[src/rtl/cond_eval_unit.sv]
// cond_eval_unit
//   Multi-lane ID-stage condition evaluator. Owns the architectural NZCV
//   status register and evaluates the 4-bit ARM condition field of up to
//   LANES instructions per cycle. Results are registered behind a
//   valid/ready handshake. The unit stalls on flag updates that are still
//   in flight in EXE.
//
//   Build option COND_FLAG_FWD_EN:
//     defined   - a flag write in the acceptance cycle is forwarded into the
//                 evaluation, so the write causes no stall.
//     undefined - acceptance waits for the flag write to land in sr_q.
//
// Parameters
//   LANES  instructions evaluated per cycle (1..4)
//   CNT_W  width of the skipped-instruction counter
//
// Ports
//   clk, rst              clock; synchronous active-high reset
//   in_valid/in_ready     upstream handshake (in_ready is independent of in_valid)
//   in_cond               lane i condition in bits [4i+3:4i]
//   in_lane_en            lane holds a real instruction
//   out_valid/out_ready   downstream handshake
//   out_pass              lane i executes (0 for disabled lanes)
//   flag_we/mask/wdata    EXE flag write, {N,Z,C,V} order
//   flag_pend             flag-setting instruction in EXE, result not ready
//   sr_q                  current {N,Z,C,V}
//   skip_cnt              saturating count of enabled lanes that failed
module cond_eval_unit #(
  parameter int LANES = 1,
  parameter int CNT_W = 16
) (
  input  logic               clk,
  input  logic               rst,
  input  logic               in_valid,
  output logic               in_ready,
  input  logic [4*LANES-1:0] in_cond,
  input  logic [LANES-1:0]   in_lane_en,
  output logic               out_valid,
  input  logic               out_ready,
  output logic [LANES-1:0]   out_pass,
  input  logic               flag_we,
  input  logic [3:0]         flag_mask,
  input  logic [3:0]         flag_wdata,
  input  logic               flag_pend,
  output logic [3:0]         sr_q,
  output logic [CNT_W-1:0]   skip_cnt
);

  typedef enum logic {EMPTY = 1'b0, FULL = 1'b1} state_t;

  state_t             state_q, state_d;
  logic               accept;
  logic               fwd_block;
  logic [3:0]         merged_flags;
  logic [3:0]         eval_flags;
  logic [LANES-1:0]   pass_d;
  logic [2:0]         fail_cnt;
  logic [CNT_W:0]     skip_sum;

  // Flags as they will look after this cycle's EXE write.
  assign merged_flags = (flag_mask & flag_wdata) | (~flag_mask & sr_q);

`ifdef COND_FLAG_FWD_EN
  assign eval_flags = flag_we ? merged_flags : sr_q;
  assign fwd_block  = 1'b0;
`else
  // Without forwarding, a bundle must not see stale flags: hold it off
  // until the write has landed in sr_q.
  assign eval_flags = sr_q;
  assign fwd_block  = flag_we;
`endif

  assign out_valid = (state_q == FULL);
  assign in_ready  = ~rst & (~out_valid | out_ready) & ~flag_pend & ~fwd_block;
  assign accept    = in_valid & in_ready;

  // f = {N,Z,C,V}
  function automatic logic cond_pass(input logic [3:0] cond, input logic [3:0] f);
    logic n, z, c, v;
    n = f[3];
    z = f[2];
    c = f[1];
    v = f[0];
    case (cond)
      4'b0000: cond_pass = z;
      4'b0001: cond_pass = ~z;
      4'b0010: cond_pass = c;
      4'b0011: cond_pass = ~c;
      4'b0100: cond_pass = n;
      4'b0101: cond_pass = ~n;
      4'b0110: cond_pass = v;
      4'b0111: cond_pass = ~v;
      4'b1000: cond_pass = c & ~z;
      4'b1001: cond_pass = ~c | z;
      4'b1010: cond_pass = (n == v);
      4'b1011: cond_pass = (n != v);
      4'b1100: cond_pass = ~z & (n == v);
      4'b1101: cond_pass = z | (n != v);
      4'b1110: cond_pass = 1'b1;
      default: cond_pass = 1'b0;
    endcase
  endfunction

  // NOTE: every signal written here gets a default before any conditional
  // logic, so no path leaves a value unassigned and no latch is inferred.
  always_comb begin
    pass_d   = '0;
    fail_cnt = '0;
    for (int i = 0; i < LANES; i++) begin
      pass_d[i] = in_lane_en[i] & cond_pass(in_cond[4*i +: 4], eval_flags);
      fail_cnt  = fail_cnt + {2'b00, (in_lane_en[i] & ~pass_d[i])};
    end
  end

  // One extra bit catches the carry so the counter can saturate instead of wrap.
  assign skip_sum = {1'b0, skip_cnt} + (CNT_W+1)'(fail_cnt);

  always_comb begin
    state_d = state_q;
    case (state_q)
      EMPTY: if (accept) state_d = FULL;
      FULL: begin
        if (accept)         state_d = FULL;
        else if (out_ready) state_d = EMPTY;
      end
      default: state_d = EMPTY;
    endcase
  end

  // NOTE: sequential state uses non-blocking assignments so every register
  // samples pre-edge values regardless of statement order.
  always_ff @(posedge clk) begin
    if (rst) state_q <= EMPTY;
    else     state_q <= state_d;
  end

  // NOTE: all architectural state, including the result register, is reset
  // so a reset mid-transfer leaves nothing of the old bundle behind.
  always_ff @(posedge clk) begin
    if (rst) begin
      out_pass <= '0;
      sr_q     <= '0;
      skip_cnt <= '0;
    end else begin
      if (accept) begin
        out_pass <= pass_d;
        skip_cnt <= skip_sum[CNT_W] ? {CNT_W{1'b1}} : skip_sum[CNT_W-1:0];
      end
      if (flag_we) sr_q <= merged_flags;
    end
  end

endmodule

[config.mk]
export PLATFORM = ihp-sg13g2
export DESIGN_NAME = cond_eval_unit
export DESIGN_NICKNAME = d
export VERILOG_FILES = /design/src/rtl/cond_eval_unit.sv
export SDC_FILE = /design/constraint.sdc
export NUM_CORES = 1
export LEC_CHECK = 0
export ABC_CLOCK_PERIOD_IN_PS = 3200
export BUFFER_PORTS_ARGS = -buffer_cell sg13g2_buf_2
export CAP_MARGIN = 30
export CORE_MARGIN = 22
export CORE_UTILIZATION = 50
export CTS_CLUSTER_DIAMETER = 200
export DETAILED_ROUTE_END_ITERATION = 10
export GPL_TIMING_DRIVEN = 0
export PLACE_DENSITY = 0.76
export SLEW_MARGIN = 30
export SYNTH_ARGS = -nofsm -noshare
export SYNTH_HDL_FRONTEND = slang
export SYNTH_SLANG_ARGS = --single-unit
[constraint.sdc]
create_clock -name clk -period 3.2 [get_ports clk]
set_clock_uncertainty 0.1 [all_clocks]
set_input_delay 0.64 -clock clk [delete_from_list [all_inputs] [get_ports clk]]
set_output_delay 0.64 -clock clk [all_outputs]
set_load 0.05 [all_outputs]
==> results of run 1 <==
## synth_stat cells
library cell / n / area (µm²)
sg13g2_inv_1: 11 / 59.88
sg13g2_nor2b_2: 1 / 12.70
sg13g2_buf_4: 1 / 14.52
sg13g2_a221oi_1: 5 / 72.58
sg13g2_or2_1: 2 / 18.14
sg13g2_xor2_1: 1 / 14.52
sg13g2_and3_2: 1 / 12.70
sg13g2_nor2b_1: 11 / 99.79
sg13g2_nand4_1: 12 / 130.6
sg13g2_mux4_1: 1 / 38.10
sg13g2_o21ai_1: 14 / 127.0
sg13g2_xnor2_1: 1 / 14.52
sg13g2_nor3_1: 10 / 90.72
sg13g2_a21o_1: 1 / 12.70
sg13g2_nor2_2: 1 / 10.89
sg13g2_nand2_1: 25 / 181.4
sg13g2_nand3b_1: 8 / 101.6
sg13g2_buf_8: 2 / 47.17
sg13g2_tiehi: 1 / 7.258
sg13g2_nor2_1: 6 / 43.55
sg13g2_and4_1: 1 / 14.52
sg13g2_or3_1: 4 / 50.80
sg13g2_or4_1: 4 / 58.06
sg13g2_and3_1: 1 / 12.70
sg13g2_dfrbpq_1: 22 / 1078
sg13g2_nand3_1: 11 / 99.79
sg13g2_nor4_2: 3 / 65.32
sg13g2_a21oi_1: 10 / 90.72
sg13g2_mux2_1: 2 / 36.29
sg13g2_buf_2: 4 / 36.29
sg13g2_buf_1: 4 / 29.03
## final cells by class
type	instances	area (µm²)	area share [%]
buffer	11	127.0	3.804
clock buffer	5	72.58	2.174
clock inverter	2	10.89	0.3261
inverter	11	59.88	1.793
multi-input combinational	136	1410	42.23
sequential	22	1078	32.28
tie	22	159.7	4.783
timing repair buffer	48	420.9	12.61
## cell families after synthesis
family	synth area share (%)
AO/OA/AOI/OAI	11.30
AND/OR/NAND/NOR	37.42
flip-flops	40.19
multiplexers	2.774
buffers and inverters	6.969
XOR/XNOR	1.083
other	0.2706
## sequential cells by signal (all words and copies together), names as in the netlist
| signal | flops |
|---|---|
| skip_cnt | 16 |
| out_valid | 1 |
| out_pass | 1 |
| sr_q | 4 |
## worst max-delay path by stage
stage	slack, ns	endpoint	start
3_3_place_gp	1.05	skip_cnt[12]$_SDFFE_PP0P_	in_cond[1]
3_5_place_dp	0.83	skip_cnt[5]$_SDFFE_PP0P_	in_cond[1]
6_report	1.02	skip_cnt[3]$_SDFFE_PP0P_	in_cond[1]
4_1_cts	1.04	skip_cnt[3]$_SDFFE_PP0P_	in_cond[1]
5_1_grt	0.92	skip_cnt[5]$_SDFFE_PP0P_	in_cond[2]
2_1_floorplan	1.02	skip_cnt[13]$_SDFFE_PP0P_	flag_we
## power by group through the flow
stage	Combinational [mW]	Sequential, mW	Clock (mW)
global placement	0.0565	0.385	0
finish	0.0604	0.381	0.118
CTS	0.0599	0.381	0.123
global route	0.0654	0.381	0.134
floorplan	0.0295	0.393	0
detailed placement	0.0596	0.385	0
## worst max-delay path: cells and delay by family
kind            cells  cell delay [ns]
compound gates      2             0.43
xor+xnor            1             0.10
buf+inv             4             0.47
mux                 1             0.24
simple gates        2             0.25
## per-layer routing
metal	vias up	global-route usage [%]	wire, µm
Metal1	798	-	-
Metal2	664	15.02	2911
Metal3	39	9.235	2561
Metal4	0	0	152
Metal5	-	0	0
## stage by stage
stage          setup slack [ns]  std cells  hold WS (ns)  utilization, %
3_3_place_gp              1.047        242        0.1950           61.01
4_1_cts                   1.039        257        0.2099           63.71
2_1_floorplan             1.023        202        0.3205               -
6_report                  1.018        257        0.2108           63.71
5_1_grt                  0.9186        257        0.2506           63.71
3_5_place_dp             0.8344        250        0.1961           62.12
==> results by group, run 1 <==
Outcome
  – Status: complete, no violations

Timing
  – Max-fanout violation count: 0
  – Number of slew-limit violations in the final report: 0
  – Crit path time final: 2.182 ns
  – Period Utilization, post-route: 68.20%
  – Total of endpoints with negative setup slack in the final report: 0
  – Timing-limited maximum frequency: 458.2 MHz
  – Slew @ Worst Pin: 0.3590 ns
  – Unrepaired setup endpoints after global routing: no
  – Setup total negative slack: 0 ns
  – Number of hold-slack violations in the final timing report: 0
  – Worst slew margin relative to its limit: 85.68%

Worst setup path
  – Worst Path Class, Setup: primary input to register
  – Depth of the most critical reg-to-reg path: 10
  – Crit. End Element: register
  – Type of origin of the critical path: primary input
  – Reg2reg start: sr_q[3]$_SDFFE_PP0P_
  – Worst reg-to-reg setup slack: 1.29 ns
  – Maximum fanout count along the critical path: 8
  – Arrival time reported for the critical path endpoint: 2.13 ns
  – Largest incremental delay on the critical path: 0.27 ns
  – Cell-by-cell trace of the critical path: buf_2 > mux4_1 > xnor2_1 > o21ai_1 > or2_1 > buf_4 > buf_8 > buf_1 > nor2_2 > a221oi_1
  – Cell at the slowest stage of the critical path: sg13g2_o21ai_1
  – Worst Path Required: 3.14 ns
  – Critical register-to-register path endpoint: skip_cnt[3]$_SDFFE_PP0P_

Final layout
  – # diodes: 0
  – Share of layout cells above drive strength 1: 22.57%
  – Area growth from synthesis to layout: 24.49%
  – Count of filler cells inserted in the layout: 292
  – Most common cell after layout, fill and taps aside: sg13g2_buf_2
  – Commonest cells after routing, fill and taps aside: 44 x sg13g2_buf_2, 25 x sg13g2_nand2_1, 22 x sg13g2_dfrbpq_1, 22 x sg13g2_tiehi, 14 x sg13g2_o21ai_1
  – Design area: 3339 µm²
  – Final nets: 276

Pwr
  – Relative contribution of the clock network to total power: 21.2%
  – Static leakage: 131.9 nW
  – Switch share: 17.71%
  – Sequential cell fraction of total power: 68.1%
  – Overall power: 0.5594 mW
  – Total power density per cell area: 167.6 nW/µm²
  – Cell Int Power: 0.4602 mW
  – Worst-case vdd ir drop: 1.566 mV
  – Combinational share of power: 10.8%
  – Power spent charging and discharging nets: 0.09906 mW

Route
  – Wire per inst: 21.89 µm
  – Detailed Route Iter0 Violations: 60
  – DRT antenna net count: 0
  – # DRC: 0
  – Via count: 1501
  – Total detailed-routing wirelength: 5.625 mm
  – Via count normalized by instance count: 5.840
  – First drt pass iteration count: 4

Floorplan
  – Area of the core region: 5240 µm²
  – Io pins: 42
  – Total number of tap cells: 0
  – Floorplan die area: 13740 µm²
  – Std-Cell Rows: 19
  – DIE HEIGHT: 117.2 µm
  – Horizontal extent of the die: 117.2 µm
  – Effective utilization at floorplan: 51.18%

Clock tree
  – Root buffer cell: sg13g2_buf_4
  – Max clock buf depth: 2
  – Clock tree from TritonCTS: done
  – Htree depth: 2
  – Buffer count from post-CTS setup fixing: 0
  – Number of clock buffers inserted by TritonCTS: 5
  – CTS Sinks: 22
  – Clock transition at the registers of the reported paths: 0.05 ns
  – # resized after CTS: 0
  – Hold buffer count at CTS: 0
  – Worst skew pair latency: 0.19 ns

Synthesis
  – Count of mapped cells out of synthesis: 181
  – Register area share after synthesis: 40.19%
  – Synth Warn #: 1
  – Post-synthesis cell type count: 31
  – Number of register bits inferred by synthesis: 22
  – Cell area after synthesis: 2682 µm²
  – Post-Syn Area per Cell: 14.82 µm²

Global route
  – Number of global-route vias before repair: 1514
  – Gr usage total: 5.884%
  – Largest net degree at the start of global routing: 9
  – Residual overflow from global routing: 0
  – Number of antenna violations at the first check in global routing: 0
  – Wire length of the first global-routing pass: 9.115 mm

Min path
  – Origin of the worst min-delay path: out_pass$_SDFFE_PP0P_
  – Cell depth of the worst min-delay path: 2
  – Worst min-delay path category: register to register
  – Endpoint with the worst hold slack: out_pass$_SDFFE_PP0P_

Flow run
  – Max-cap violation count: 0

Placed design
  – Number of input and output port buffers inserted: 40
  – Routability-driven placement congestion ratio: 0.5295
  – Post-detail-place hpwl: 4.619 mm
  – Post-DP Area: 3255 µm²
No activity file was read; power rests on OpenSTA's default activity.
==> run 2, diff against run 1 <==
- ABC_CLOCK_PERIOD_IN_PS: 3200 -> 1800
- CORE_UTILIZATION: 50 -> 49
- PLACE_DENSITY: 0.76 -> 0.78
- clock period: 3.2 -> 1.8 ns (I/O delays scaled with it)
==> run 2 against run 1 <==
Register-to-register slack worse by 1.2 ns. Sequential power is 78% higher. Power is 81% higher. Worst setup slack worse by 0.95 ns. Clock-buffer cell count stayed put. First-iteration DRC count is 55% higher. Core utilization is 0.68 points higher. Hold slack better by 0.0050 ns. Clock power is 87% higher. Design area is 1.7% higher. Global-route usage is 0.13 points higher. Critical path type is now register to register. Critical endpoint is now skip_cnt[10]$_SDFFE_PP0P_. Highest routed layer unchanged.
==> results by group, run 2 (synthesis gave the netlist of run 1 again) <==
Timing
  – Setup total negative slack: 0 ns (unchanged)
  – Total of endpoints with negative setup slack in the final report: 0 (unchanged)
  – Number of hold-slack violations in the final timing report: 0 (unchanged)
  – Worst slew margin relative to its limit: 83.94% (was 85.68%)
  – Period Utilization, post-route: 96.35%
  – Timing-limited maximum frequency: 576.6 MHz
  – Slew @ Worst Pin: 0.4027 ns (was 0.3590 ns)
  – Fin Hold WS: 0.2158 ns (was 0.2108 ns)
  – Max-fanout violation count: 0 (unchanged)
  – PnR worst setup slack: 0.06578 ns (was 1.018 ns)
  – Number of slew-limit violations in the final report: 0 (unchanged)
  – Crit path time final: 1.734 ns

Route
  – Via count: 1549 (was 1501)
  – Detailed Route Iter0 Violations: 93 (was 60)
  – Wire per inst: 23.16 µm (was 21.89 µm)
  – # DRC: 0 (unchanged)
  – DRT antenna net count: 0 (unchanged)
  – Via count normalized by instance count: 5.912 (was 5.840)
  – Total detailed-routing wirelength: 6.067 mm (was 5.625 mm)
  – First drt pass iteration count: 4 (unchanged)

Worst setup path
  – Maximum fanout count along the critical path: 8 (unchanged)
  – Largest incremental delay on the critical path: 0.21 ns (was 0.27 ns)
  – Type of origin of the critical path: register (was primary input)
  – Worst reg-to-reg setup slack: 0.07 ns (was 1.29 ns)
  – Critical path's most frequent cell: sg13g2_buf_2
  – Reg2reg start: sr_q[0]$_SDFFE_PP0P_ (was sr_q[3]$_SDFFE_PP0P_)
  – CP top delay family: buffers and inverters (unchanged)
  – Depth of the most critical reg-to-reg path: 10 (unchanged)
  – Cell at the slowest stage of the critical path: sg13g2_dfrbpq_2 (was sg13g2_o21ai_1)
  – Crit. End Element: register (unchanged)
  – Critical path buffer and inverter count: 5 (was 4)
  – Worst Path Class, Setup: register to register (was primary input to register)
  – Worst Path Required: 1.77 ns (was 3.14 ns)
  – Critical register-to-register path endpoint: skip_cnt[10]$_SDFFE_PP0P_ (was skip_cnt[3]$_SDFFE_PP0P_)
  – Cell-by-cell trace of the critical path: xor2_1 > buf_1 > a21oi_1 > a221oi_1 > buf_2 > buf_2 > buf_2 > buf_4 > nand3b_1 > nand4_1 (was buf_2 > mux4_1 > xnor2_1 > o21ai_1 > or2_1 > buf_4 > buf_8 > buf_1 > nor2_2 > a221oi_1)
  – Arrival time reported for the critical path endpoint: 1.70 ns (was 2.13 ns)

Clock tree
  – Hold buffer count at CTS: 0 (unchanged)
  – Htree depth: 2 (unchanged)
  – Clock transition at the registers of the reported paths: 0.05 ns (about the same)
  – Clock tree from TritonCTS: done (unchanged)
  – CTS Sinks: 22 (unchanged)
  – Worst skew pair latency: 0.20 ns (was 0.19 ns)
  – Root buffer cell: sg13g2_buf_4 (unchanged)
  – Max clock buf depth: 2 (unchanged)
  – Number of clock buffers inserted by TritonCTS: 5 (unchanged)

Pwr
  – Cell Int Power: 0.8235 mW (was 0.4602 mW)
  – Overall power: 1.014 mW (was 0.5594 mW)
  – Total power density per cell area: 298.6 nW/µm² (was 167.6 nW/µm²)
  – Switch share: 18.79% (was 17.71%)
  – Relative contribution of the clock network to total power: 21.8% (was 21.2%)
  – Worst-case vdd ir drop: 6.436 mV (was 1.566 mV)
  – Power spent charging and discharging nets: 0.1906 mW (was 0.09906 mW)
  – Sequential cell fraction of total power: 66.8% (was 68.1%)
  – Static leakage: 128.8 nW (was 131.9 nW)
  – Combinational share of power: 11.4% (was 10.8%)

Placed design
  – Number of placed cells counting well taps: 250 (unchanged)
  – Number of input and output port buffers inserted: 40 (unchanged)
  – Post-detail-place hpwl: 4.639 mm (was 4.619 mm)
  – Routability-driven placement congestion ratio: 0.5111 (was 0.5295)
  – Post-DP Area: 3255 µm² (unchanged)
  – Pre-CTS WS: -0.2251 ns (was 0.8344 ns)

Min path
  – Origin of the worst min-delay path: out_pass$_SDFFE_PP0P_ (unchanged)
  – Endpoint with the worst hold slack: out_pass$_SDFFE_PP0P_ (unchanged)
  – Cell depth of the worst min-delay path: 2 (unchanged)
  – Worst min-delay path category: register to register (unchanged)

Floorplan
  – Horizontal extent of the die: 118.0 µm (was 117.2 µm)
  – Floorplan die area: 13920 µm² (was 13740 µm²)
  – Total number of tap cells: 0 (unchanged)
  – Io pins: 42 (unchanged)
  – DIE HEIGHT: 118.0 µm (was 117.2 µm)
  – Effective utilization at floorplan: 50.84% (was 51.18%)
  – Std-Cell Rows: 19 (unchanged)
  – Area of the core region: 5274 µm² (was 5240 µm²)

Final layout
  – # diodes: 0 (unchanged)
  – Share of layout cells above drive strength 1: 24.43% (was 22.57%)
  – Largest registers: skip_cnt: 16 flops, sr_q: 4 flops (unchanged)
  – Flip-flop count of the largest register after layout: 16 (unchanged)
  – Most common cell after layout, fill and taps aside: sg13g2_buf_2 (unchanged)
  – Reg with most FFs: skip_cnt (unchanged)
  – Design area: 3397 µm² (was 3339 µm²)
  – Area growth from synthesis to layout: 26.66% (was 24.49%)
  – Post-route core utilization: 64.40% (was 63.71%)
  – Count of filler cells inserted in the layout: 304 (was 292)
  – Commonest cells after routing, fill and taps aside: 46 x sg13g2_buf_2, 25 x sg13g2_nand2_1, 22 x sg13g2_tiehi (was 44 x sg13g2_buf_2, 25 x sg13g2_nand2_1, 22 x sg13g2_dfrbpq_1, 22 x sg13g2_tiehi, 14 x sg13g2_o21ai_1)
  – Number of non-filler instances in the completed layout: 262 (was 257)
  – Final nets: 281 (was 276)

Global route
  – Number of antenna violations at the first check in global routing: 0 (unchanged)
  – Gr usage total: 6.012% (was 5.884%)
  – Number of global-route vias before repair: 1482 (was 1514)
  – Wire length of the first global-routing pass: 9.302 mm (was 9.115 mm)
  – Residual overflow from global routing: 0 (unchanged)
  – Largest net degree at the start of global routing: 9 (unchanged)

Flow run
  – Max-cap violation count: 0 (unchanged)

Outcome
  – Status: complete, no violations (unchanged)
## run 2: cell types whose count changed in the layout (fill, tap and decap cells not counted), sizes merged
cell / delta
buf: +5
## run 2: power groups by stage
stage	Clock (mW)	Combinational, mW	Sequential [mW]
3_3_place_gp	0	0.0994	0.685
6_report	0.221	0.116	0.677
4_1_cts	0.227	0.109	0.676
5_1_grt	0.249	0.125	0.677
2_1_floorplan	0	0.0525	0.698
3_5_place_dp	0	0.106	0.685
## run 2: worst reg2reg max path: cells and delay by family, from the launching register on
family	cells	stage delay, ns
buffers and inverters	5	0.63
and+or+nand+nor	2	0.21
DFF	1	0.21
AOI/OAI and AO/OA	2	0.27
xor gates and xnor gates	1	0.20
## run 2: what timing repair did
item / 4_1_cts / 5_1_grt
resized for setup: 2 / 5
setup buffers: 1 / 4
endpoints found under the setup margin: 10 / 14
pin swaps: 1 / 2
## run 2: metal layers
metal	share of wire [%]	vias to the layer above	routed length [µm]	global-route usage (%)
Metal5	0	-	0	0
Metal4	3.6	0	218	0
Metal3	42	52	2526	8.700
Metal2	55	687	3322	16.34
Metal1	-	810	-	-
## run 2: cell type report
| cell class | instances | area, µm² | share of cell area (%) |
|---|---|---|---|
| Tie cell | 22 | 159.7 | 4.701 |
| Sequential cell | 22 | 1081 | 31.84 |
| Inverter | 11 | 59.88 | 1.763 |
| Clock buffer | 5 | 72.58 | 2.137 |
| Timing Repair Buffer | 53 | 468.1 | 13.78 |
| Clock inverter | 2 | 10.89 | 0.3205 |
| Buffer | 11 | 127.0 | 3.739 |
| Multi-Input combinational cell | 136 | 1417 | 41.72 |
## run 2: worst max-delay path by stage
stage                                 to  cells after the start                  from
4_1_cts        skip_cnt[11]$_SDFFE_PP0P_                     10  sr_q[3]$_SDFFE_PP0P_
2_1_floorplan  skip_cnt[13]$_SDFFE_PP0P_                      7               flag_we
3_5_place_dp   skip_cnt[11]$_SDFFE_PP0P_                     11            in_cond[2]
5_1_grt         skip_cnt[3]$_SDFFE_PP0P_                     10  sr_q[0]$_SDFFE_PP0P_
3_3_place_gp   skip_cnt[11]$_SDFFE_PP0P_                      9            in_cond[1]
6_report       skip_cnt[10]$_SDFFE_PP0P_                     10  sr_q[0]$_SDFFE_PP0P_
==> run 3, diff against run 2 <==
- MAX_ROUTING_LAYER: unset -> Metal4
- PLACE_DENSITY: 0.78 -> unset
- PLACE_DENSITY_LB_ADDON: unset -> 0.05
==> run 3 against run 2 <==
Clock power is 3% lower. Global-route usage is 2.5 points higher. Hold slack worse by 0.014 ns. Sequential power hardly changed. Non-clock buffer count is 1 lower. Final cell count is 0.38% lower. Die area stayed put. Design area is 0.16% lower. Sequential cell count stayed put. Combinational power is 3% lower. Critical path depth is 1 higher. Largest power group unchanged.
==> results by group, run 3 (synthesis gave the netlist of run 1 again) <==
Worst setup path
  – Largest incremental delay on the critical path: 0.17 ns (was 0.21 ns)
  – Critical path's most frequent cell: sg13g2_buf_2 (unchanged)
  – Critical path buffer and inverter count: 5 (unchanged)
  – Worst reg-to-reg setup slack: 0.13 ns (was 0.07 ns)
  – Arrival time reported for the critical path endpoint: 1.62 ns (was 1.70 ns)
  – Critical register-to-register path endpoint: skip_cnt[4]$_SDFFE_PP0P_ (was skip_cnt[10]$_SDFFE_PP0P_)
  – Cell-by-cell trace of the critical path: buf_2 > nand2_1 > a21o_1 > or2_1 > a221oi_1 > buf_2 > buf_2 > buf_2 > buf_2 > nor2_2 > a221oi_1 (was xor2_1 > buf_1 > a21oi_1 > a221oi_1 > buf_2 > buf_2 > buf_2 > buf_4 > nand3b_1 > nand4_1)
  – WP depth: 11 (was 10)
  – Depth of the most critical reg-to-reg path: 10 (unchanged)
  – Capture point of the critical path: skip_cnt[4]$_SDFFE_PP0P_ (was skip_cnt[10]$_SDFFE_PP0P_)
  – Maximum fanout count along the critical path: 8 (unchanged)
  – Worst Path Required: 1.74 ns (was 1.77 ns)
  – CP top delay family: buffers and inverters (unchanged)
  – Worst Path Class, Setup: primary input to register (was register to register)
  – Crit. End Element: register (unchanged)
  – Worst setup path startpoint: in_cond[2] (was sr_q[0]$_SDFFE_PP0P_)
  – Reg2reg start: sr_q[0]$_SDFFE_PP0P_ (unchanged)
  – Type of origin of the critical path: primary input (was register)
  – Cell at the slowest stage of the critical path: sg13g2_a221oi_1 (was sg13g2_dfrbpq_2)

Timing
  – Slew @ Worst Pin: 0.3553 ns (was 0.4027 ns)
  – Setup total negative slack: 0 ns (unchanged)
  – PnR worst setup slack: 0.1213 ns (was 0.06578 ns)
  – Max-fanout violation count: 0 (unchanged)
  – Number of slew-limit violations in the final report: 0 (unchanged)
  – Period Utilization, post-route: 93.26% (was 96.35%)
  – Crit path time final: 1.679 ns (was 1.734 ns)
  – Unrepaired setup endpoints after global routing: no
  – Timing-limited maximum frequency: 595.7 MHz (was 576.6 MHz)
  – Worst slew margin relative to its limit: 85.83% (was 83.94%)
  – Total of endpoints with negative setup slack in the final report: 0 (unchanged)
  – Number of hold-slack violations in the final timing report: 0 (unchanged)

Route
  – # DRC: 0 (unchanged)
  – Via count normalized by instance count: 5.916 (was 5.912)
  – Wire per inst: 22.84 µm (was 23.16 µm)
  – Via count: 1544 (was 1549)
  – Total detailed-routing wirelength: 5.962 mm (was 6.067 mm)
  – Detailed Route Iter0 Violations: 109 (was 93)
  – DRT antenna net count: 0 (unchanged)
  – First drt pass iteration count: 4 (unchanged)

Clock tree
  – Htree depth: 2 (unchanged)
  – Root buffer cell: sg13g2_buf_4 (unchanged)
  – Clock transition at the registers of the reported paths: 0.04 ns (was 0.05 ns)
  – Number of clock buffers inserted by TritonCTS: 5 (unchanged)
  – Hold buffer count at CTS: 0 (unchanged)
  – Max clock buf depth: 2 (unchanged)
  – Clock tree from TritonCTS: done (unchanged)
  – CTS Sinks: 22 (unchanged)
  – Worst skew pair latency: 0.19 ns (was 0.20 ns)

Min path
  – Cell depth of the worst min-delay path: 2 (unchanged)
  – Worst min-delay path category: register to register (unchanged)

Pwr
  – Total power density per cell area: 295.9 nW/µm² (was 298.6 nW/µm²)
  – Worst-case vdd ir drop: 2.106 mV (was 6.436 mV)
  – Static leakage: 131.5 nW (was 128.8 nW)

Placed design
  – Post-detail-place hpwl: 4.826 mm (was 4.639 mm)
  – Routability-driven placement congestion ratio: 0.6286 (was 0.5111)
  – Number of input and output port buffers inserted: 40 (unchanged)
  – Pre-CTS WS: -0.2845 ns (was -0.2251 ns)
  – Number of placed cells counting well taps: 250 (unchanged)

Floorplan
  – Area of the core region: 5274 µm² (unchanged)
  – Floorplan die area: 13920 µm² (unchanged)
  – Total number of tap cells: 0 (unchanged)
  – Effective utilization at floorplan: 50.84% (unchanged)
  – Io pins: 42 (unchanged)
  – DIE HEIGHT: 118.0 µm (unchanged)
  – Std-Cell Rows: 19 (unchanged)
  – Horizontal extent of the die: 118.0 µm (unchanged)

Flow run
  – Max-cap violation count: 0 (unchanged)

Final layout
  – Number of non-filler instances in the completed layout: 261 (was 262)
  – Most common cell after layout, fill and taps aside: sg13g2_buf_2 (unchanged)
  – Reg with most FFs: skip_cnt (unchanged)
  – # diodes: 0 (unchanged)
  – Commonest cells after routing, fill and taps aside: 49 x sg13g2_buf_2, 25 x sg13g2_nand2_1, 22 x sg13g2_tiehi (was 46 x sg13g2_buf_2, 25 x sg13g2_nand2_1, 22 x sg13g2_tiehi)
  – Count of filler cells inserted in the layout: 297 (was 304)
  – Final nets: 280 (was 281)
  – Share of layout cells above drive strength 1: 25.67% (was 24.43%)
  – Flip-flop count of the largest register after layout: 16 (unchanged)
  – Area growth from synthesis to layout: 26.45% (was 26.66%)
  – Largest registers: skip_cnt: 16 flops, sr_q: 4 flops (unchanged)

Outcome
  – Status: complete, no violations (unchanged)

Global route
  – Number of global-route vias before repair: 1545 (was 1482)
  – Largest net degree at the start of global routing: 9 (unchanged)
  – Number of antenna violations at the first check in global routing: 0 (unchanged)
  – Wire length of the first global-routing pass: 9.475 mm (was 9.302 mm)
  – Gr usage total: 8.498% (was 6.012%)
  – Residual overflow from global routing: 0 (unchanged)
## run 3: how the worst min path moves through the flow
| stage | to | slack [ns] | startpoint |
|---|---|---|---|
| 2_1_floorplan | out_pass$_SDFFE_PP0P_ | 0.32 | out_pass$_SDFFE_PP0P_ |
| 3_3_place_gp | out_pass$_SDFFE_PP0P_ | 0.20 | out_pass$_SDFFE_PP0P_ |
| 3_5_place_dp | out_pass$_SDFFE_PP0P_ | 0.19 | out_pass$_SDFFE_PP0P_ |
| 4_1_cts | out_pass$_SDFFE_PP0P_ | 0.21 | out_pass$_SDFFE_PP0P_ |
| 5_1_grt | sr_q[0]$_SDFFE_PP0P_ | 0.22 | flag_wdata[0] |
| 6_report | out_pass$_SDFFE_PP0P_ | 0.20 | out_pass$_SDFFE_PP0P_ |
## run 3: layer usage
| layer | GRT usage, % | up-vias | wire [µm] |
|---|---|---|---|
| Metal1 | - | 805 | - |
| Metal2 | 16.38 | 681 | 3176 |
| Metal3 | 8.649 | 58 | 2497 |
| Metal4 | 0.4138 | 0 | 288 |
| Metal5 | - | - | 0 |
## run 3: per-stage QoR
| step | hold slack (ns) | util (%) | cell area, µm² | total power [mW] |
|---|---|---|---|---|
| 2_1_floorplan | 0.3205 | - | 2834 | 0.7504 |
| 3_3_place_gp | 0.1964 | 60.61 | 3197 | 0.7834 |
| 3_5_place_dp | 0.1949 | 61.71 | 3255 | 0.7914 |
| 4_1_cts | 0.2077 | 63.50 | 3349 | 1.010 |
| 5_1_grt | 0.2221 | 64.29 | 3391 | 1.042 |
| 6_report | 0.2020 | 64.29 | 3391 | 1.003 |
## run 3: report_power, final
part | internal, mW | switching, mW | total [mW]
clock network | 0.106 | 0.109 | 0.215
registers | 0.671 | 0.00582 | 0.677
logic | 0.0446 | 0.0672 | 0.112
## run 3: tightest hold or removal path, stage by stage, from the launching register on
cell	delay [ns]
sg13g2_dfrbpq_1	0.18
sg13g2_nand2_1	0.03
sg13g2_a21oi_1	0.05
## run 3: repair_timing
action                     4_1_cts  5_1_grt
setup endpoints to repair       11       12
resized for setup                2        6
hold endpoints to repair         0        0
pin swaps                        1        6
setup buffers                    1        3
cloned                           0        0
## run 3: layout make-up
class                   instances  area, µm²  area share (%)
inverters                      11      59.88           1.766
clock inverters                 2      10.89          0.3210
multi-input cells             136       1421           41.89
tie cells                      22      159.7           4.708
plain buffers                  11      127.0           3.745
repair buffers                 52      459.0           13.54
flip-flops and latches         22       1081           31.89
clock buffers                   5      72.58           2.140
